===== src/rtl/operand_feeder.sv =====
// Operand feeder: queues operand pairs in a small FIFO, drives each pair to a combinational
// block for HOLD cycles, then captures the block's result with a one-cycle valid strobe.
module operand_feeder #(
   parameter int unsigned W     = 3,
   parameter int unsigned DEPTH = 4,
   parameter int unsigned HOLD  = 10
) (
   input  logic                   clk,
   input  logic                   rst,
   input  logic                   in_valid,
   output logic                   in_ready,
   input  logic [W-1:0]           in_a,
   input  logic [W-1:0]           in_b,
   output logic [W-1:0]           a_out,
   output logic [W-1:0]           b_out,
   input  logic [W-1:0]           c_in,
   output logic [W-1:0]           res_c,
   output logic                   res_valid,
   output logic                   busy,
   output logic [$clog2(DEPTH):0] count
);

   localparam int unsigned AW = $clog2(DEPTH);
   localparam int unsigned CW = AW + 1;
   localparam int unsigned HW = (HOLD > 1) ? $clog2(HOLD) : 1;

   typedef enum logic [1:0] {StIdle, StDrive, StCapture} state_e;

   state_e         state_q, state_d;
   logic [AW-1:0]  wr_ptr_q, rd_ptr_q;
   logic [CW-1:0]  count_q, count_d;
   logic [HW-1:0]  hold_cnt_q, hold_cnt_d;
   logic [W-1:0]   a_q, b_q, res_c_q;
   logic           res_valid_q;
   logic [2*W-1:0] mem_q [DEPTH];
   logic           push, pop;

   // Ready looks only at registered occupancy, so a same-cycle pop never frees a full slot.
   assign in_ready = (count_q != CW'(DEPTH));
   assign push     = in_valid && in_ready;
   assign pop      = (state_q == StIdle) && (count_q != '0);

   always_comb begin
      state_d    = state_q;
      hold_cnt_d = hold_cnt_q;
      unique case (state_q)
         StIdle: begin
            if (pop) begin
               state_d    = StDrive;
               hold_cnt_d = HW'(HOLD - 1);
            end
         end
         StDrive: begin
            if (hold_cnt_q == '0) begin
               state_d = StCapture;
            end else begin
               hold_cnt_d = hold_cnt_q - HW'(1);
            end
         end
         StCapture: state_d = StIdle;
         default:   state_d = StIdle;
      endcase
   end

   always_comb begin
      count_d = count_q;
      if (push && !pop) begin
         count_d = count_q + CW'(1);
      end else if (pop && !push) begin
         count_d = count_q - CW'(1);
      end
   end

   always_ff @(posedge clk) begin
      if (rst) begin
         state_q     <= StIdle;
         wr_ptr_q    <= '0;
         rd_ptr_q    <= '0;
         count_q     <= '0;
         hold_cnt_q  <= '0;
         a_q         <= '0;
         b_q         <= '0;
         res_c_q     <= '0;
         res_valid_q <= 1'b0;
      end else begin
         state_q     <= state_d;
         hold_cnt_q  <= hold_cnt_d;
         count_q     <= count_d;
         res_valid_q <= (state_q == StCapture);
         if (push) begin
            wr_ptr_q <= wr_ptr_q + AW'(1);
         end
         if (pop) begin
            rd_ptr_q   <= rd_ptr_q + AW'(1);
            {a_q, b_q} <= mem_q[rd_ptr_q];
         end
         if (state_q == StCapture) begin
            res_c_q <= c_in;
         end
      end
   end

   // Storage needs no reset: the pointers and count alone define which entries are live.
   always_ff @(posedge clk) begin
      if (!rst && push) begin
         mem_q[wr_ptr_q] <= {in_a, in_b};
      end
   end

   assign a_out     = a_q;
   assign b_out     = b_q;
   assign res_c     = res_c_q;
   assign res_valid = res_valid_q;
   assign busy      = (state_q != StIdle);
   assign count     = count_q;

endmodule


===== config.mk =====
export PLATFORM = asap7
export DESIGN_NAME = operand_feeder
export DESIGN_NICKNAME = d
export VERILOG_FILES = /design/src/rtl/operand_feeder.sv
export SDC_FILE = /design/constraint.sdc
export NUM_CORES = 1
export LEC_CHECK = 0
export ABC_AREA = 0
export BUFFER_PORTS_ARGS = -buffer_cell BUFx3_ASAP7_75t_R
export CORE_MARGIN = 1
export CORE_UTILIZATION = 60
export CORNER = BC
export CTS_CLUSTER_DIAMETER = 5
export DETAILED_ROUTE_END_ITERATION = 8
export GPL_ROUTABILITY_DRIVEN = 0
export GPL_TIMING_DRIVEN = 0
export PLACE_DENSITY = 0.83
export SLEW_MARGIN = 10
export SYNTH_ARGS = -nofsm -noshare
export SYNTH_HDL_FRONTEND = slang
export SYNTH_SLANG_ARGS = --single-unit

===== constraint.sdc =====
# times in ps, capacitances in fF
create_clock -name clk -period 280 [get_ports clk]
set_input_delay 56 -clock clk [delete_from_list [all_inputs] [get_ports clk]]
set_output_delay 56 -clock clk [all_outputs]
set_load 0.5 [all_outputs]

===== asap7_excerpts/config.mk =====
# Excerpt of asap7/config.mk
# A value set with ?= is a default, which the design's own settings replace.
export DONT_USE_CELLS          = *x1p*_ASAP7* *xp*_ASAP7*
export DONT_USE_CELLS          += SDF* ICG*
export IO_PLACER_H             ?= M4
export IO_PLACER_V             ?= M5
export MIN_ROUTING_LAYER       ?= M2
export MIN_CLK_ROUTING_LAYER   ?= M4
export MAX_ROUTING_LAYER       ?= M7

===== asap7_excerpts/tech.lef =====
# Excerpt of asap7/lef/asap7_tech_1x_201209.lef
LAYER M1
  TYPE ROUTING ;
  DIRECTION VERTICAL ;
  PITCH 0.036 ;
  WIDTH 0.018 ;
END M1
LAYER M2
  TYPE ROUTING ;
  DIRECTION HORIZONTAL ;
  WIDTH 0.018 ;
  PITCH 0.045 0.036 ;
END M2
LAYER M3
  TYPE ROUTING ;
  DIRECTION VERTICAL ;
  PITCH 0.036 ;
  WIDTH 0.018 ;
END M3
LAYER M4
  TYPE ROUTING ;
  DIRECTION HORIZONTAL ;
  PITCH 0.048 ;
  WIDTH 0.024 ;
END M4
LAYER M5
  TYPE ROUTING ;
  DIRECTION VERTICAL ;
  PITCH 0.048 ;
  WIDTH 0.024 ;
END M5
LAYER M6
  TYPE ROUTING ;
  DIRECTION HORIZONTAL ;
  PITCH 0.064 ;
  WIDTH 0.032 ;
END M6
LAYER M7
  TYPE ROUTING ;
  DIRECTION VERTICAL ;
  PITCH 0.064 ;
  WIDTH 0.032 ;
  TYPE ROUTING ;
  DIRECTION VERTICAL ;
END M7
# Excerpt of asap7/lef/asap7sc7p5t_28_R_1x_220121a.lef
SITE asap7sc7p5t
  CLASS CORE ;
  SIZE 0.054 BY 0.270 ;
END asap7sc7p5t

===== asap7_excerpts/setRC.tcl =====
# Excerpt of asap7/setRC.tcl
# kohm/um and fF/um, for estimates until the routed wires are extracted.
set_layer_rc -layer M2 -resistance 4.62311E-02 -capacitance 1.84542E-01
set_layer_rc -layer M3 -resistance 3.63251E-02 -capacitance 1.53955E-01
set_layer_rc -layer M4 -resistance 2.03083E-02 -capacitance 1.89434E-01
set_layer_rc -layer M5 -resistance 1.93005E-02 -capacitance 1.71593E-01
set_layer_rc -layer M6 -resistance 1.18619E-02 -capacitance 1.76146E-01
set_layer_rc -layer M7 -resistance 1.25311E-02 -capacitance 1.47030E-01
set_wire_rc -signal -resistance 3.23151E-02 -capacitance 1.73323E-01
set_wire_rc -clock -resistance 5.13971E-02 -capacitance 1.44549E-01

===== asap7_excerpts/cells.lib =====
/* Excerpt of the cell library that the flow read, with its values unchanged. It holds, for a
   selection of cell families, the type with the most total area after synthesis (run 1). It also
   covers part of the worst setup path after layout (run 1). Some of that path's arcs have their
   delay table, in full. The other tables are samples, cut to their first index points. All files
   have the units and conditions of the first. Everything else is left out. */
/* asap7/lib/NLDM/asap7sc7p5t_INVBUF_RVT_FF_nldm_220122.lib.gz */
library (asap7sc7p5t_INVBUF_RVT_FF_nldm_211120) {
  delay_model : table_lookup;
  capacitive_load_unit (1,ff);
  leakage_power_unit : "1pW";
  time_unit : "1ps";
  voltage_unit : "1V";
  nom_temperature : 0;
  nom_voltage : 0.77;
  operating_conditions (PVT_0P77V_0C) {
    process : 1;
    temperature : 0;
    voltage : 0.77;
  }
  lu_table_template (delay_template_7x7_x1) {
    variable_1 : input_net_transition;
    variable_2 : total_output_net_capacitance;
  }
  cell (BUFx3_ASAP7_75t_R) {
    area : 0.08748;
    pin (Y) {
      direction : output;
      function : "A";
      max_capacitance : 92.16;
      timing () {
        related_pin : "A";
        timing_sense : positive_unate;
        timing_type : combinational;
        cell_rise (delay_template_7x7_x1) {
          index_1 ("5, 10, 20, 40, 80, 160, 320");
          index_2 ("1.44, 2.88, 5.76, 11.52, 23.04, 46.08, 92.16");
          values ( \
            "11.5991, 13.2707, 16.1685, 21.4832, 31.7658, 52.1587, 92.8633", \
            "13.1278, 14.7776, 17.6644, 22.9715, 33.2555, 53.6453, 94.3518", \
            "15.8255, 17.495, 20.3944, 25.6585, 35.9459, 56.3511, 97.0527", \
            "19.397, 21.1285, 24.0605, 29.4169, 39.6587, 60.0748, 100.767", \
            "24.01, 25.8579, 28.8689, 34.2457, 44.549, 64.9698, 105.804", \
            "29.7434, 31.8028, 35.0564, 40.4207, 50.6544, 71.1613, 111.883", \
            "36.184, 38.5544, 42.1955, 48.0169, 58.3653, 78.6883, 119.356" \
          );
        }
      }
    }
    pin (A) {
      direction : input;
      capacitance : 0.693513;
      rise_capacitance : 0.693366;
      fall_capacitance : 0.693513;
    }
  }
}
/* asap7/lib/NLDM/asap7sc7p5t_SIMPLE_RVT_FF_nldm_211120.lib.gz */
library (asap7sc7p5t_SIMPLE_RVT_FF_nldm_250407) {
  lu_table_template (delay_template_7x7) {
    variable_1 : input_net_transition;
    variable_2 : total_output_net_capacitance;
  }
  cell (AND3x1_ASAP7_75t_R) {
    area : 0.08748;
    cell_leakage_power : 64.4823;
    leakage_power () {
      value : 64.4823;
    }
    pin (Y) {
      direction : output;
      function : "(A * B * C)";
      max_capacitance : 46.08;
    }
    pin (A) {
      direction : input;
      capacitance : 0.653322;
      rise_capacitance : 0.652422;
      fall_capacitance : 0.653322;
    }
    pin (B) {
      direction : input;
      capacitance : 0.612447;
      rise_capacitance : 0.612447;
      fall_capacitance : 0.601276;
    }
    pin (C) {
      direction : input;
      capacitance : 0.645417;
      rise_capacitance : 0.645417;
      fall_capacitance : 0.633478;
    }
  }
  cell (NAND2x1_ASAP7_75t_R) {
    area : 0.08748;
    cell_leakage_power : 73.0228;
    leakage_power () {
      value : 73.0228;
    }
    pin (Y) {
      direction : output;
      function : "(!A) + (!B)";
      max_capacitance : 46.08;
      timing () {
        related_pin : "A";
        timing_sense : negative_unate;
        timing_type : combinational;
        cell_rise (delay_template_7x7) {
          index_1 ("5, 10, 20, 40, 80, 160, 320");
          index_2 ("0.72, 1.44, 2.88, 5.76, 11.52, 23.04, 46.08");
          values ( \
            "7.75494, 9.7572, 13.6493, 21.2951, 36.4812, 66.7706, 127.311", \
            "9.39398, 11.4082, 15.3268, 23.0008, 38.2052, 68.507, 129.047", \
            "12.2943, 14.6909, 18.764, 26.4519, 41.6977, 72.0438, 132.584", \
            "16.4925, 19.5726, 24.8797, 33.49, 48.736, 79.0879, 139.679", \
            "22.6271, 26.6672, 33.6571, 44.9163, 62.784, 93.2773, 153.858", \
            "31.9254, 37.2873, 46.4897, 61.2265, 84.8613, 121.191, 182.38", \
            "47.13, 54.009, 65.6682, 85.2453, 116.418, 164.373, 238.201" \
          );
        }
      }
    }
    pin (A) {
      direction : input;
      capacitance : 1.07898;
      rise_capacitance : 1.07898;
      fall_capacitance : 1.04531;
    }
    pin (B) {
      direction : input;
      capacitance : 1.08055;
      rise_capacitance : 1.07894;
      fall_capacitance : 1.08055;
    }
  }
}
/* asap7/lib/NLDM/asap7sc7p5t_SEQ_RVT_FF_nldm_220123.lib */
library (asap7sc7p5t_SEQ_RVT_FF_nldm_220123) {
  lu_table_template (delay_template_7x7) {
    variable_1 : input_net_transition;
    variable_2 : total_output_net_capacitance;
  }
  power_lut_template (passive_power_template_7x1) {
    variable_1 : input_transition_time;
  }
  cell (DFFHQNx1_ASAP7_75t_R) {
    area : 0.2916;
    leakage_power () {
      value : 150.698;
    }
    pin (QN) {
      direction : output;
      function : "IQN";
      max_capacitance : 46.08;
      timing () {
        related_pin : "CLK";
        timing_sense : non_unate;
        timing_type : rising_edge;
        cell_rise (delay_template_7x7) {
          index_1 ("5, 10, 20, 40, 80, 160, 320");
          index_2 ("0.72, 1.44, 2.88, 5.76, 11.52, 23.04, 46.08");
          values ( \
            "33.7549, 37.0862, 42.5329, 51.6495, 67.6078, 98.0141, 158.312", \
            "35.3278, 38.6193, 44.0722, 53.2093, 69.1807, 99.5755, 159.863", \
            "37.8917, 41.225, 46.6707, 55.7888, 71.7458, 102.15, 162.447", \
            "41.5975, 44.9369, 50.3807, 59.4977, 75.4545, 105.863, 166.15", \
            "46.4214, 49.7606, 55.2055, 64.3239, 80.2705, 110.691, 170.977", \
            "52.6827, 56.0193, 61.4665, 70.5944, 86.5556, 116.977, 177.287", \
            "60.1412, 63.481, 68.9239, 78.0464, 94.0076, 124.42, 184.711" \
          );
        }
      }
    }
    pin (CLK) {
      direction : input;
      capacitance : 0.52201;
      rise_capacitance : 0.517449;
      fall_capacitance : 0.52201;
      internal_power () {
        when : "(!D * !QN)";
        fall_power (passive_power_template_7x1) {
          index_1 ("5, 10");
          values ( \
            "0.729938, 0.724046" \
          );
        }
      }
    }
    pin (D) {
      direction : input;
      capacitance : 0.62135;
      rise_capacitance : 0.62135;
      fall_capacitance : 0.619256;
    }
    ff (IQN,IQNN) {
      clocked_on : "CLK";
      next_state : "!D";
    }
  }
}

Use of the excerpt's cells after synthesis (run 1)
{"cell_type": "DFFHQNx1", "count": 47, "total_area_um2": 13.705}
{"cell_type": "AND3x1", "count": 36, "total_area_um2": 3.149}
{"cell_type": "NAND2x1", "count": 32, "total_area_um2": 2.799}
{"cell_type": "BUFx3", "count": 5, "total_area_um2": 0.437}
{"cell_type": "types not in the excerpt (27)", "count": 146, "total_area_um2": 12.524}
{"cell_type": "all cells", "count": 266, "total_area_um2": 32.615}

Worst setup path after layout (run 1), arc by arc
Extracted parasitics: loads include the wires, and delays are computed at the effective capacitance, not at the whole load.
{"block": "layout_path_start", "kind": "register to output", "launch_clock_arrival_ps": 40.3}
{"cell_type": "DFFHQNx1", "arc": "CLK->QN", "edge_in_out": "rise->rise", "wire_delay_in_ps": 0.0, "input_transition_ps": 29.7, "load_fF": 4.41, "cell_delay_ps": 53.1, "out_arrival_ps": 93.4}
{"cell_type": "INVx1", "arc": "A->Y", "edge_in_out": "rise->fall", "wire_delay_in_ps": 0.4, "input_transition_ps": 35.8, "load_fF": 4.17, "cell_delay_ps": 21.2, "out_arrival_ps": 115.1}
{"cell_type": "NAND2x1", "arc": "A->Y", "edge_in_out": "fall->rise", "wire_delay_in_ps": 0.4, "input_transition_ps": 29.2, "load_fF": 0.71, "cell_delay_ps": 14.2, "out_arrival_ps": 129.7}
{"cell_type": "BUFx3", "arc": "A->Y", "edge_in_out": "rise->rise", "wire_delay_in_ps": 0.0, "input_transition_ps": 14.4, "load_fF": 0.60, "cell_delay_ps": 13.4, "out_arrival_ps": 143.1}
{"block": "layout_path_end", "t_arrival_ps": 143.2, "required_time_ps": 224.0, "slack_ps": 80.8}

==> run metrics, run 1 <==
HPWL after detailed placement 395 um; Global Route Usage Sum 0.0759; final WL 510 um; sum of overflow across all layers after global routing 0; post-synthesis sequential area ratio 0.420; #FFs+latches synth 47; Post-Synthesis Mean Instance Area 0.123 um^2; YS warnings 1; actual transition at the worst max-transition pin 41.5 ps; max-cap violations 0; result of the run finished, final reports clean; number of setup buffers added after CTS 0; count of endpoints failing setup in the final report 0; number of distinct library cells after synthesis 31; most frequent cells in the layout DFFHQNx1, INVx1, AND3x1; synthesized instance count roughly 270; number of hold violations in the final report 0; DIE AREA roughly 90 um^2; Clock Tree Root BUFx2; syn nets 278; Crit path max-delay family flip-flops; leading area contributor after synthesis DFFHQNx1; proportion of power drawn by combinational gates 0.313; Min-Delay Path Class in2reg; Row Count 27; Crit path required time around 220 ps; DIE HEIGHT approximately 9.4 um; post-synth design cell area between 30 and 40 um^2; unrepaired setup endpoints after global routing no; part of the total power dissipated in sequential elements 0.499; type of the setup path with the least slack reg2out; number of buffers added on ports 25; maximum number of buffers from clock root to sink 2; clock tree from TritonCTS built; count of buffering cells on the critical path with inverters included 2; P_sw 0.211 mW; ant diodes 0; hold buffer count at CTS 0; Sink Count between 40 and 50; switching part of the total power 0.292; H-tree Lvls 2; CTS resizes 0; clock insertion delay at the later pin of the skew report between 40 and 50 ps; most common cell after layout, fill and taps aside DFFHQNx1; ranking of synthesized cells by area DFFHQNx1, AND3x1, NAND2x1; number of CTS-inserted buffers 5; setup skew after layout 3.58 ps; Crit. path cell count 3; Post-layout nets 310; Yosys top cell area share 0.420; DIE WIDTH about 9.4 um; via count of the first global-routing pass 2132; area taken by flip-flops and latches 13.7 um^2; maximum number of pins on one net before global-route repair 14; Initial Util 0.609; final critical-path required period 199 ps; Placement Setup Slack 92.9 ps; clock input transition at the sequential cells of the worst setup and hold paths 30 ps; largest fanout on the critical path 6; total negative slack 0 ps; area occupied by multi-input gates 15.3 um^2; number of inserted filler cells in the final layout 304; slowest stage cell, crit path DFFHQNx1; worst slew margin relative to its limit 0.870; Max Fclk 5020 MHz; vias after detailed routing roughly 2.2k; CP startpoint kind register; static power due to leakage 24.3 nW; number of design rule violations left after detail routing 0; hold path depth 2; number of placed instances, taps included 345; element type at the critical path end primary output; WL per Instance 1.44 um; PnR worst setup slack 80.8 ps; post-route clock period utilization 0.711; post-DR vias/cell 6.16; clock network fraction of total power 0.188; proportion of layout cells with a drive suffix above 1 0.288; Synth-to-Final Area Change 13.8%; cell internal power dissipation roughly 0.5 mW; pins over their slew limit 0; number of standard cells in the final layout excluding fillers 353; area inside the core boundary 53.5 um^2; total I/O pin count 27; starting DRC count in detailed routing between 50 and 60; list of cells traversed by the critical path INVx1 > NAND2x1 > BUFx3; count of cells along the worst register-to-register path 7; Peak supply drop 3.77 mV; first-pass GRT wire length 877 um; CP arrival 143 ps; Initial DRT Pass Iterations 3; remaining number of nets flagged by the antenna check after routing 0; worst stage delay on the critical path 53 ps; power density normalized to cell area approximately 19000 nW/um^2
path summary, 6_finish.rpt:
kind,from,end,slack (ps)
hold reg to reg,hold_cnt_q[3],state_q[1],40
setup reg to reg,count[0],hold_cnt_q[1],105
hold / removal,rst,count[1],27
setup / recovery,count[2],in_ready,81
per-layer routing:
metal,track usage,routed length [um]
M5,0.0260,18
M3,0.147,235
M4,0.0253,45
M6,0,0
M2,0.172,210
M7,0,0
power groups by stage:
stage	clock network (mW)	registers (mW)	logic, mW
global route	0.142	0.364	0.238
finish	0.136	0.361	0.226
floorplan	0	0.369	0.191
CTS	0.137	0.361	0.227
detailed placement	0	0.372	0.226
global placement	0	0.371	0.223
metrics by stage:
step           hold WS, ps  cell area (um^2)  utilization  total power, mW
2_1_floorplan         37.6              32.6            -            0.560
3_3_place_gp          39.5              36.4        0.679            0.594
3_5_place_dp          39.2              36.4        0.679            0.598
4_1_cts               25.9              37.1        0.693            0.725
5_1_grt               26.2              37.1        0.693            0.744
6_report              27.5              37.1        0.693            0.723
flip-flops by register name (all words and copies together) (netlist names):
signal / cells
mem_q: 24
count: 3
a_out: 3
res_valid: 1
wr_ptr_q: 2
state_q: 2
hold_cnt_q: 4
b_out: 3
rd_ptr_q: 2
res_c: 3
cell families (layout without fill, tap and decap cells):
logic type | after synthesis | after routing | synth area share
simple gates | 99 | 99 | 0.278
buf+inv | 60 | 93 | 0.112
compound gates | 59 | 59 | 0.185
flops | 47 | 47 | 0.420
xor+xnor | 1 | 1 | 0.00492
final cells by class:
class	instances	area share
flip-flops and latches	47	0.369
well taps	54	0.0424
multi-input cells	159	0.411
clock buffers	8	0.0200
repair buffers	25	0.0589
inverters	44	0.0538
plain buffers	16	0.0444
cells in the mapped netlist:
cell,count
AND2x2,4
AND2x4,2
AND3x1,36
AND3x2,1
AND4x1,1
AND5x1,2
AO21x1,31
AOI211x1,1
AOI21x1,1
BUFx12f,1
BUFx2,7
BUFx3,5
BUFx6f,3
DFFHQNx1,47
INVx1,42
INVx2,1
INVx5,1
NAND2x1,32
NAND2x2,1
NAND3x1,1
NOR2x1,5
OA211x2,19
OA21x2,3
OAI21x1,3
OAI22x1,1
OR2x2,2
OR3x1,8
OR3x2,1
OR3x4,1
OR4x1,2
XNOR2x2,1
Note: power is estimated with default switching activity, not from simulation.
==> run 2: changes to the inputs <==
--- a/config.mk
+++ b/config.mk
@@ -5,16 +5,16 @@
 export SDC_FILE = /design/constraint.sdc
 export NUM_CORES = 1
 export LEC_CHECK = 0
-export ABC_AREA = 0
+export ABC_AREA = 1
 export BUFFER_PORTS_ARGS = -buffer_cell BUFx3_ASAP7_75t_R
 export CORE_MARGIN = 1
-export CORE_UTILIZATION = 60
+export CORE_UTILIZATION = 59
 export CORNER = BC
 export CTS_CLUSTER_DIAMETER = 5
 export DETAILED_ROUTE_END_ITERATION = 8
 export GPL_ROUTABILITY_DRIVEN = 0
 export GPL_TIMING_DRIVEN = 0
-export PLACE_DENSITY = 0.83
+export PLACE_DENSITY = 0.81
 export SLEW_MARGIN = 10
 export SYNTH_ARGS = -nofsm -noshare
 export SYNTH_HDL_FRONTEND = slang
==> constraint.sdc (replaced) <==
# times in ps, capacitances in fF
create_clock -name clk -period 190 [get_ports clk]
set_input_delay 38 -clock clk [delete_from_list [all_inputs] [get_ports clk]]
set_output_delay 38 -clock clk [all_outputs]
set_load 0.5 [all_outputs]
==> run 2 against run 1 <==
  * Global-route usage down 0.19 points
  * Worst setup slack got worse by 76 ps
  * Sequential power grew 120%
  * Clock skew rose by 0.31 ps
  * Critical path depth grew 3
  * Via count down 5.2%
  * Synthesized cell count is 4.5% lower
  * Wire length increased by 1.4%
  * Total power rose to 2.6 times the previous value
  * First-iteration DRC count shrank 49%
  * Combinational power grew to 4.0 times the previous value
  * Critical endpoint is now mem_q[0][2]
==> run metrics, run 2 <==
Non-Filler Cell Area, Final 38.6 um^2 (+4.1%); Crit path required time 223 ps (about the same); synthesized instance count 254 (-4.5%); DIE HEIGHT 9.53 um (+1.7%); maximum number of pins on one net before global-route repair 14 (unchanged); hold path depth 3 (+1); Sink Count 47 (unchanged); number of design rule violations left after detail routing 0 (unchanged); most frequent cells after synthesis NOR2x1, DFFHQNx1, AO21x1; ant diodes 0 (unchanged); type of the setup path with the least slack reg2reg; max-cap violations 0 (unchanged); launching element of the worst setup path count[0]; power consumption 1.91 mW (+160%); Max Fclk between 5000 and 6000 MHz; Hold Path Sink mem_q[1][4]; largest registers mem_q x24, hold_cnt_q x4; syn nets 266 (-4.3%); maximum number of buffers from clock root to sink 2 (unchanged); post-synthesis sequential area ratio 0.410 (-0.0103); Row Count 27 (unchanged); Clock Tree Root BUFx2; area taken by flip-flops and latches 13.7 um^2 (+0.11%); most frequent cells in the layout NOR2x1, DFFHQNx1, BUFx3; power density normalized to cell area 49500 nW/um^2 (+150%); share of synthesized flip-flops with an asynchronous set or reset 0 (unchanged); M4 Routed Length 30 um (-33%); clock tree from TritonCTS built; count of endpoints failing setup in the final report 0 (unchanged); hold buffer count at CTS 0 (unchanged); Post-Synthesis Mean Instance Area 0.132 um^2 (+7.3%); clock input transition at the sequential cells of the worst setup and hold paths 31 ps (about the same); Peak supply drop 8.24 mV (+120%); post-route clock period utilization 0.973; number of standard cells in the final layout excluding fillers 347 (-1.7%); M3 Wirelength 247 um (+5.1%); slowest stage cell, crit path DFFHQNx2; dominant register cell in the synthesized netlist DFFHQNx1; HPWL after detailed placement 375 um (-4.9%); register with the highest flop count mem_q; Placement Setup Slack -5.86 ps (-98.8 ps); element type at the critical path end register; final core utilization 0.711 (+0.0179); post-synth design cell area 33.4 um^2 (+2.5%); unrepaired setup endpoints after global routing yes; list of cells traversed by the critical path NAND2x2 > OAI21x1 > OR4x1 > BUFx6f > AND2x4 > NOR2x2; CP startpoint kind register; M2 Routed Length 220 um (+4.8%); YS warnings 1 (unchanged); hold_sp in_a[1]; sum of overflow across all layers after global routing 0 (unchanged); DIE AREA 90.8 um^2 (+3.3%); Min-Delay Path Class in2reg; number of buffers added on ports 26 (+4.0%); clock insertion delay at the later pin of the skew report 42 ps (about the same); leading area contributor after synthesis DFFHQNx1; proportion of layout cells with a drive suffix above 1 0.375 (+0.0878); count of cells along the worst register-to-register path 6 (-1); via count of the first global-routing pass 1936 (-9.2%); Post-layout nets 304 (-1.9%); total I/O pin count 27 (unchanged); WL per Instance 1.49 um (+3.1%); H-tree Lvls 2 (unchanged); worst slew margin relative to its limit 0.782 (-0.0883); Reg-to-Reg Start count[0]; PnR worst setup slack 5.17 ps (-75.7 ps); area inside the core boundary 54.3 um^2 (+1.5%); worst hold slack 8.60 ps (-18.9 ps); setup skew after layout 3.89 ps (+0.307 ps); static power due to leakage 24.8 nW (+2.1%); post-DR vias/cell 5.94 (-3.6%); setup slack of the worst register-to-register path 5 ps (-100 ps); number of hold violations in the final report 0 (unchanged); result of the run finished, final reports clean; pins over their slew limit 0 (unchanged); Synth-to-Final Area Change 15.6%; final critical-path required period 185 ps; first-pass GRT wire length 845 um (-3.6%); Initial DRT Pass Iterations 4 (+1); total negative slack 0 ps (unchanged); area post-placement 37.3 um^2 (+2.5%); remaining number of nets flagged by the antenna check after routing 0 (unchanged); worst stage delay on the critical path 54 ps (about the same); DIE WIDTH 9.53 um (+1.7%); number of CTS-inserted buffers 5 (unchanged); number of inserted filler cells in the final layout 309 (+1.6%); Crit path max-delay family simple AND/OR/NAND/NOR gates; CP arrival 218 ps (+75 ps); final WL 517 um (+1.4%); area occupied by multi-input gates 17.6 um^2 (+15%); ranking of synthesized cells by area DFFHQNx1, NOR2x1, OA21x2; flip-flop count of the largest register, all copies and words added 24 (unchanged); number of distinct library cells after synthesis 27 (-13%); most common cell after layout, fill and taps aside NOR2x1; count of buffering cells on the critical path with inverters included 1 (-1); Global Route Usage Sum 0.0740 (-0.00194); Initial Util 0.615 (+0.00621); vias after detailed routing 2061 (-5.2%); starting DRC count in detailed routing 30 (-49%); Yosys top cell area share 0.410 (-0.0103); #FFs+latches synth 47 (unchanged); actual transition at the worst max-transition pin 69.8 ps (+28.3 ps); number of placed instances, taps included 334 (-3.2%); Worst R2R End mem_q[0][2]; most frequent cell after synthesis NOR2x1; largest fanout on the critical path 5 (-1)
==> run 2: cell types whose count changed in the layout (fill, tap and decap cells not counted), moves of 6 or more <==
cell and delta:
AND3x1 -33, AO21x1 -8, AOI21x1 +6, INVx1 -21
NAND2x1 -17, NOR2x1 +47, OA211x2 -16, OA21x2 +18
OAI21x1 +8, OR3x1 -8
==> run 2: worst max-delay path by stage <==
stage / end / slack [ps] / cells past startpoint
2_1_floorplan: mem_q[1][2] / 10 / 7
6_report: mem_q[0][2] / 5 / 6
5_1_grt: in_ready / -0.3 / 3
4_1_cts: mem_q[1][3] / 3 / 7
3_5_place_dp: mem_q[0][2] / -6 / 6
3_3_place_gp: mem_q[0][2] / -5 / 6
==> run 2: layer usage <==
metal	share of wire	vias to the layer above	global-route usage
M5	0.033	0	0.0293
M2	0.43	1087	0.163
M4	0.058	18	0.0262
M1	-	888	-
M3	0.48	68	0.143
M6	0	0	0
M7	0	-	0
==> run 2: cell type report <==
type	instances	share of cell area
plain buffers	11	0.0313
clock buffers	8	0.0192
inverters	23	0.0275
multi-input cells	173	0.454
flip-flops and latches	47	0.355
well taps	54	0.0408
repair buffers	31	0.0717
==> run 2: cell families after synthesis <==
kind of cell           count (synthesis)  synth area share
AO/OA/AOI/OAI                         69             0.210
XOR/XNOR                               2           0.00959
AND/OR/NAND/NOR                      102             0.303
buffers and inverters                 34            0.0680
flip-flops                            47             0.410
==> run 2: worst reg2reg max path: cells and delay by family (launching register included) <==
kind                   cells  stage delay [ps]
buffers and inverters      1               21
and+or+nand+nor            4               81
DFF                        1               54
AOI/OAI and AO/OA          1               20
==> run 2: repair_timing <==
action	in CTS	in global routing
endpoints found under the setup margin	10	9
gates cloned	0	1
gates resized for setup	1	2
pin swaps	1	2
setup buffers	3	1
==> run 2: power breakdown <==
part	total (mW)	internal (mW)	switching (mW)
Combinational	0.914	0.484	0.431
Sequential	0.795	0.663	0.133
Clock	0.204	0.0849	0.119
Total	1.91	1.23	0.683
==> run 3: changes to the inputs <==
--- a/config.mk
+++ b/config.mk
@@ -15,6 +15,7 @@
 export GPL_ROUTABILITY_DRIVEN = 0
 export GPL_TIMING_DRIVEN = 0
 export PLACE_DENSITY = 0.81
+export RECOVER_POWER = 25
 export SLEW_MARGIN = 10
 export SYNTH_ARGS = -nofsm -noshare
 export SYNTH_HDL_FRONTEND = slang
==> run 3 against run 2 <==
  * Fmax unchanged
  * Combinational power about the same
  * Sequential power about the same
  * Clock skew unchanged
==> run metrics, run 3 (synthesis results as in run 2) <==
HPWL after detailed placement 375 um (unchanged); Synth-to-Final Area Change 15.5% (about the same); starting DRC count in detailed routing 30 (unchanged); most common cell after layout, fill and taps aside NOR2x1; unrepaired setup endpoints after global routing yes; Initial Util 0.615 (unchanged); largest registers mem_q x24, hold_cnt_q x4; Sink Count 47 (unchanged); static power due to leakage 24.8 nW (-0.13%); Crit path required time 223 ps (about the same); number of hold violations in the final report 0 (unchanged); Peak supply drop 8.24 mV (about the same); setup slack of the worst register-to-register path 5 ps (about the same); type of the setup path with the least slack reg2reg; flip-flop count of the largest register, all copies and words added 24 (unchanged); CP startpoint kind register; worst slew margin relative to its limit 0.782 (unchanged); largest fanout on the critical path 5 (unchanged); Placement Setup Slack -5.86 ps (unchanged); Clock Tree Root BUFx2; Min-Delay Path Class in2reg; DIE HEIGHT 9.53 um (unchanged); clock input transition at the sequential cells of the worst setup and hold paths 31 ps (about the same); ant diodes 0 (unchanged); final critical-path required period 185 ps (unchanged); pins over their slew limit 0 (unchanged); first-pass GRT wire length 845 um (unchanged); actual transition at the worst max-transition pin 69.8 ps (unchanged); PnR worst setup slack 5.17 ps (unchanged); maximum number of buffers from clock root to sink 2 (unchanged); result of the run finished, final reports clean; WL per Instance 1.49 um (unchanged); number of standard cells in the final layout excluding fillers 347 (unchanged); Initial DRT Pass Iterations 4 (unchanged); M3 Wirelength 247 um (unchanged); setup skew after layout 3.89 ps (unchanged); worst hold slack 8.60 ps (unchanged); remaining number of nets flagged by the antenna check after routing 0 (unchanged); most frequent cells in the layout NOR2x1, DFFHQNx1, BUFx3; H-tree Lvls 2 (unchanged); power consumption 1.91 mW (about the same); post-DR vias/cell 5.94 (unchanged); count of cells along the worst register-to-register path 6 (unchanged); number of design rule violations left after detail routing 0 (unchanged); power density normalized to cell area 49500 nW/um^2 (about the same); total negative slack 0 ps (unchanged); vias after detailed routing 2061 (unchanged); Hold Path Sink mem_q[1][4]; Max Fclk 5410 MHz (unchanged); area occupied by multi-input gates 17.6 um^2 (unchanged); area inside the core boundary 54.3 um^2 (unchanged); M4 Routed Length 30 um (unchanged); count of endpoints failing setup in the final report 0 (unchanged); clock insertion delay at the later pin of the skew report 42 ps (about the same); M2 Routed Length 220 um (unchanged); hold_sp in_a[1]; DIE WIDTH 9.53 um (unchanged); post-route clock period utilization 0.973 (unchanged); proportion of layout cells with a drive suffix above 1 0.375 (unchanged); Worst R2R End mem_q[0][2]; Post-layout nets 304 (unchanged); CP arrival 218 ps (about the same); DIE AREA 90.8 um^2 (unchanged); Global Route Usage Sum 0.0740 (unchanged); clock tree from TritonCTS built; number of buffers added on ports 26 (unchanged); Row Count 27 (unchanged); maximum number of pins on one net before global-route repair 14 (unchanged); number of inserted filler cells in the final layout 310 (+0.32%); hold path depth 3 (unchanged); via count of the first global-routing pass 1936 (unchanged); area taken by flip-flops and latches 13.7 um^2 (unchanged); number of placed instances, taps included 334 (unchanged); register with the highest flop count mem_q; sum of overflow across all layers after global routing 0 (unchanged); Reg-to-Reg Start count[0]; max-cap violations 0 (unchanged); element type at the critical path end register; total I/O pin count 27 (unchanged); number of CTS-inserted buffers 5 (unchanged); final WL 517 um (unchanged)
run 3: cell types whose count changed in the layout (fill, tap and decap cells not counted):
cell,delta
BUFx2,+1
BUFx3,-1
run 3: layout make-up:
| type | instances | share of cell area |
|---|---|---|
| repair buffers | 31 | 0.0713 |
| clock buffers | 8 | 0.0193 |
| well taps | 54 | 0.0408 |
| flip-flops and latches | 47 | 0.355 |
| multi-input cells | 173 | 0.455 |
| inverters | 23 | 0.0276 |
| plain buffers | 11 | 0.0313 |
run 3: layer usage:
layer,track usage,vias up,part of all wire
M5,0.0293,0,0.033
M4,0.0262,18,0.058
M6,0,0,0
M7,0,-,0
M3,0.143,68,0.48
M2,0.163,1087,0.43
M1,-,888,-
run 3: critical path: stages, from the launching register on:
cell	delay [ps]
DFFHQNx2	54
NAND2x2	16
OAI21x1	20
OR4x1	41
BUFx6f	20
AND2x4	16
NOR2x2	6
run 3: timing repair:
action                                  CTS  global route
endpoints found under the setup margin   10             9
cloned                                    0             1
setup buffers                             3             1
hold buffers                              0             0
gates resized for setup                   1             2
pin swaps                                 1             2
run 3: power breakdown:
part / total, mW / switching, mW / internal (mW)
clock network: 0.204 / 0.119 / 0.0849
logic: 0.914 / 0.431 / 0.483
registers: 0.795 / 0.133 / 0.663
total: 1.91 / 0.683 / 1.23
run 3: how the worst max path moves through the flow:
stage,end,slack [ps],start,cells past startpoint
after floorplan,mem_q[1][2],10,count[0],7
after global placement,mem_q[0][2],-5,count[0],6
after detailed placement,mem_q[0][2],-6,count[0],6
after CTS,mem_q[1][3],3,count[0],7
after global routing,in_ready,-0.3,count[0],3
final,mem_q[0][2],5,count[0],6
run 3: metrics by stage:
stage	utilization	area, um^2
CTS	0.706	38.4
floorplan	-	33.4
finish	0.711	38.6
global placement	0.686	37.3
detailed placement	0.686	37.3
global route	0.711	38.6
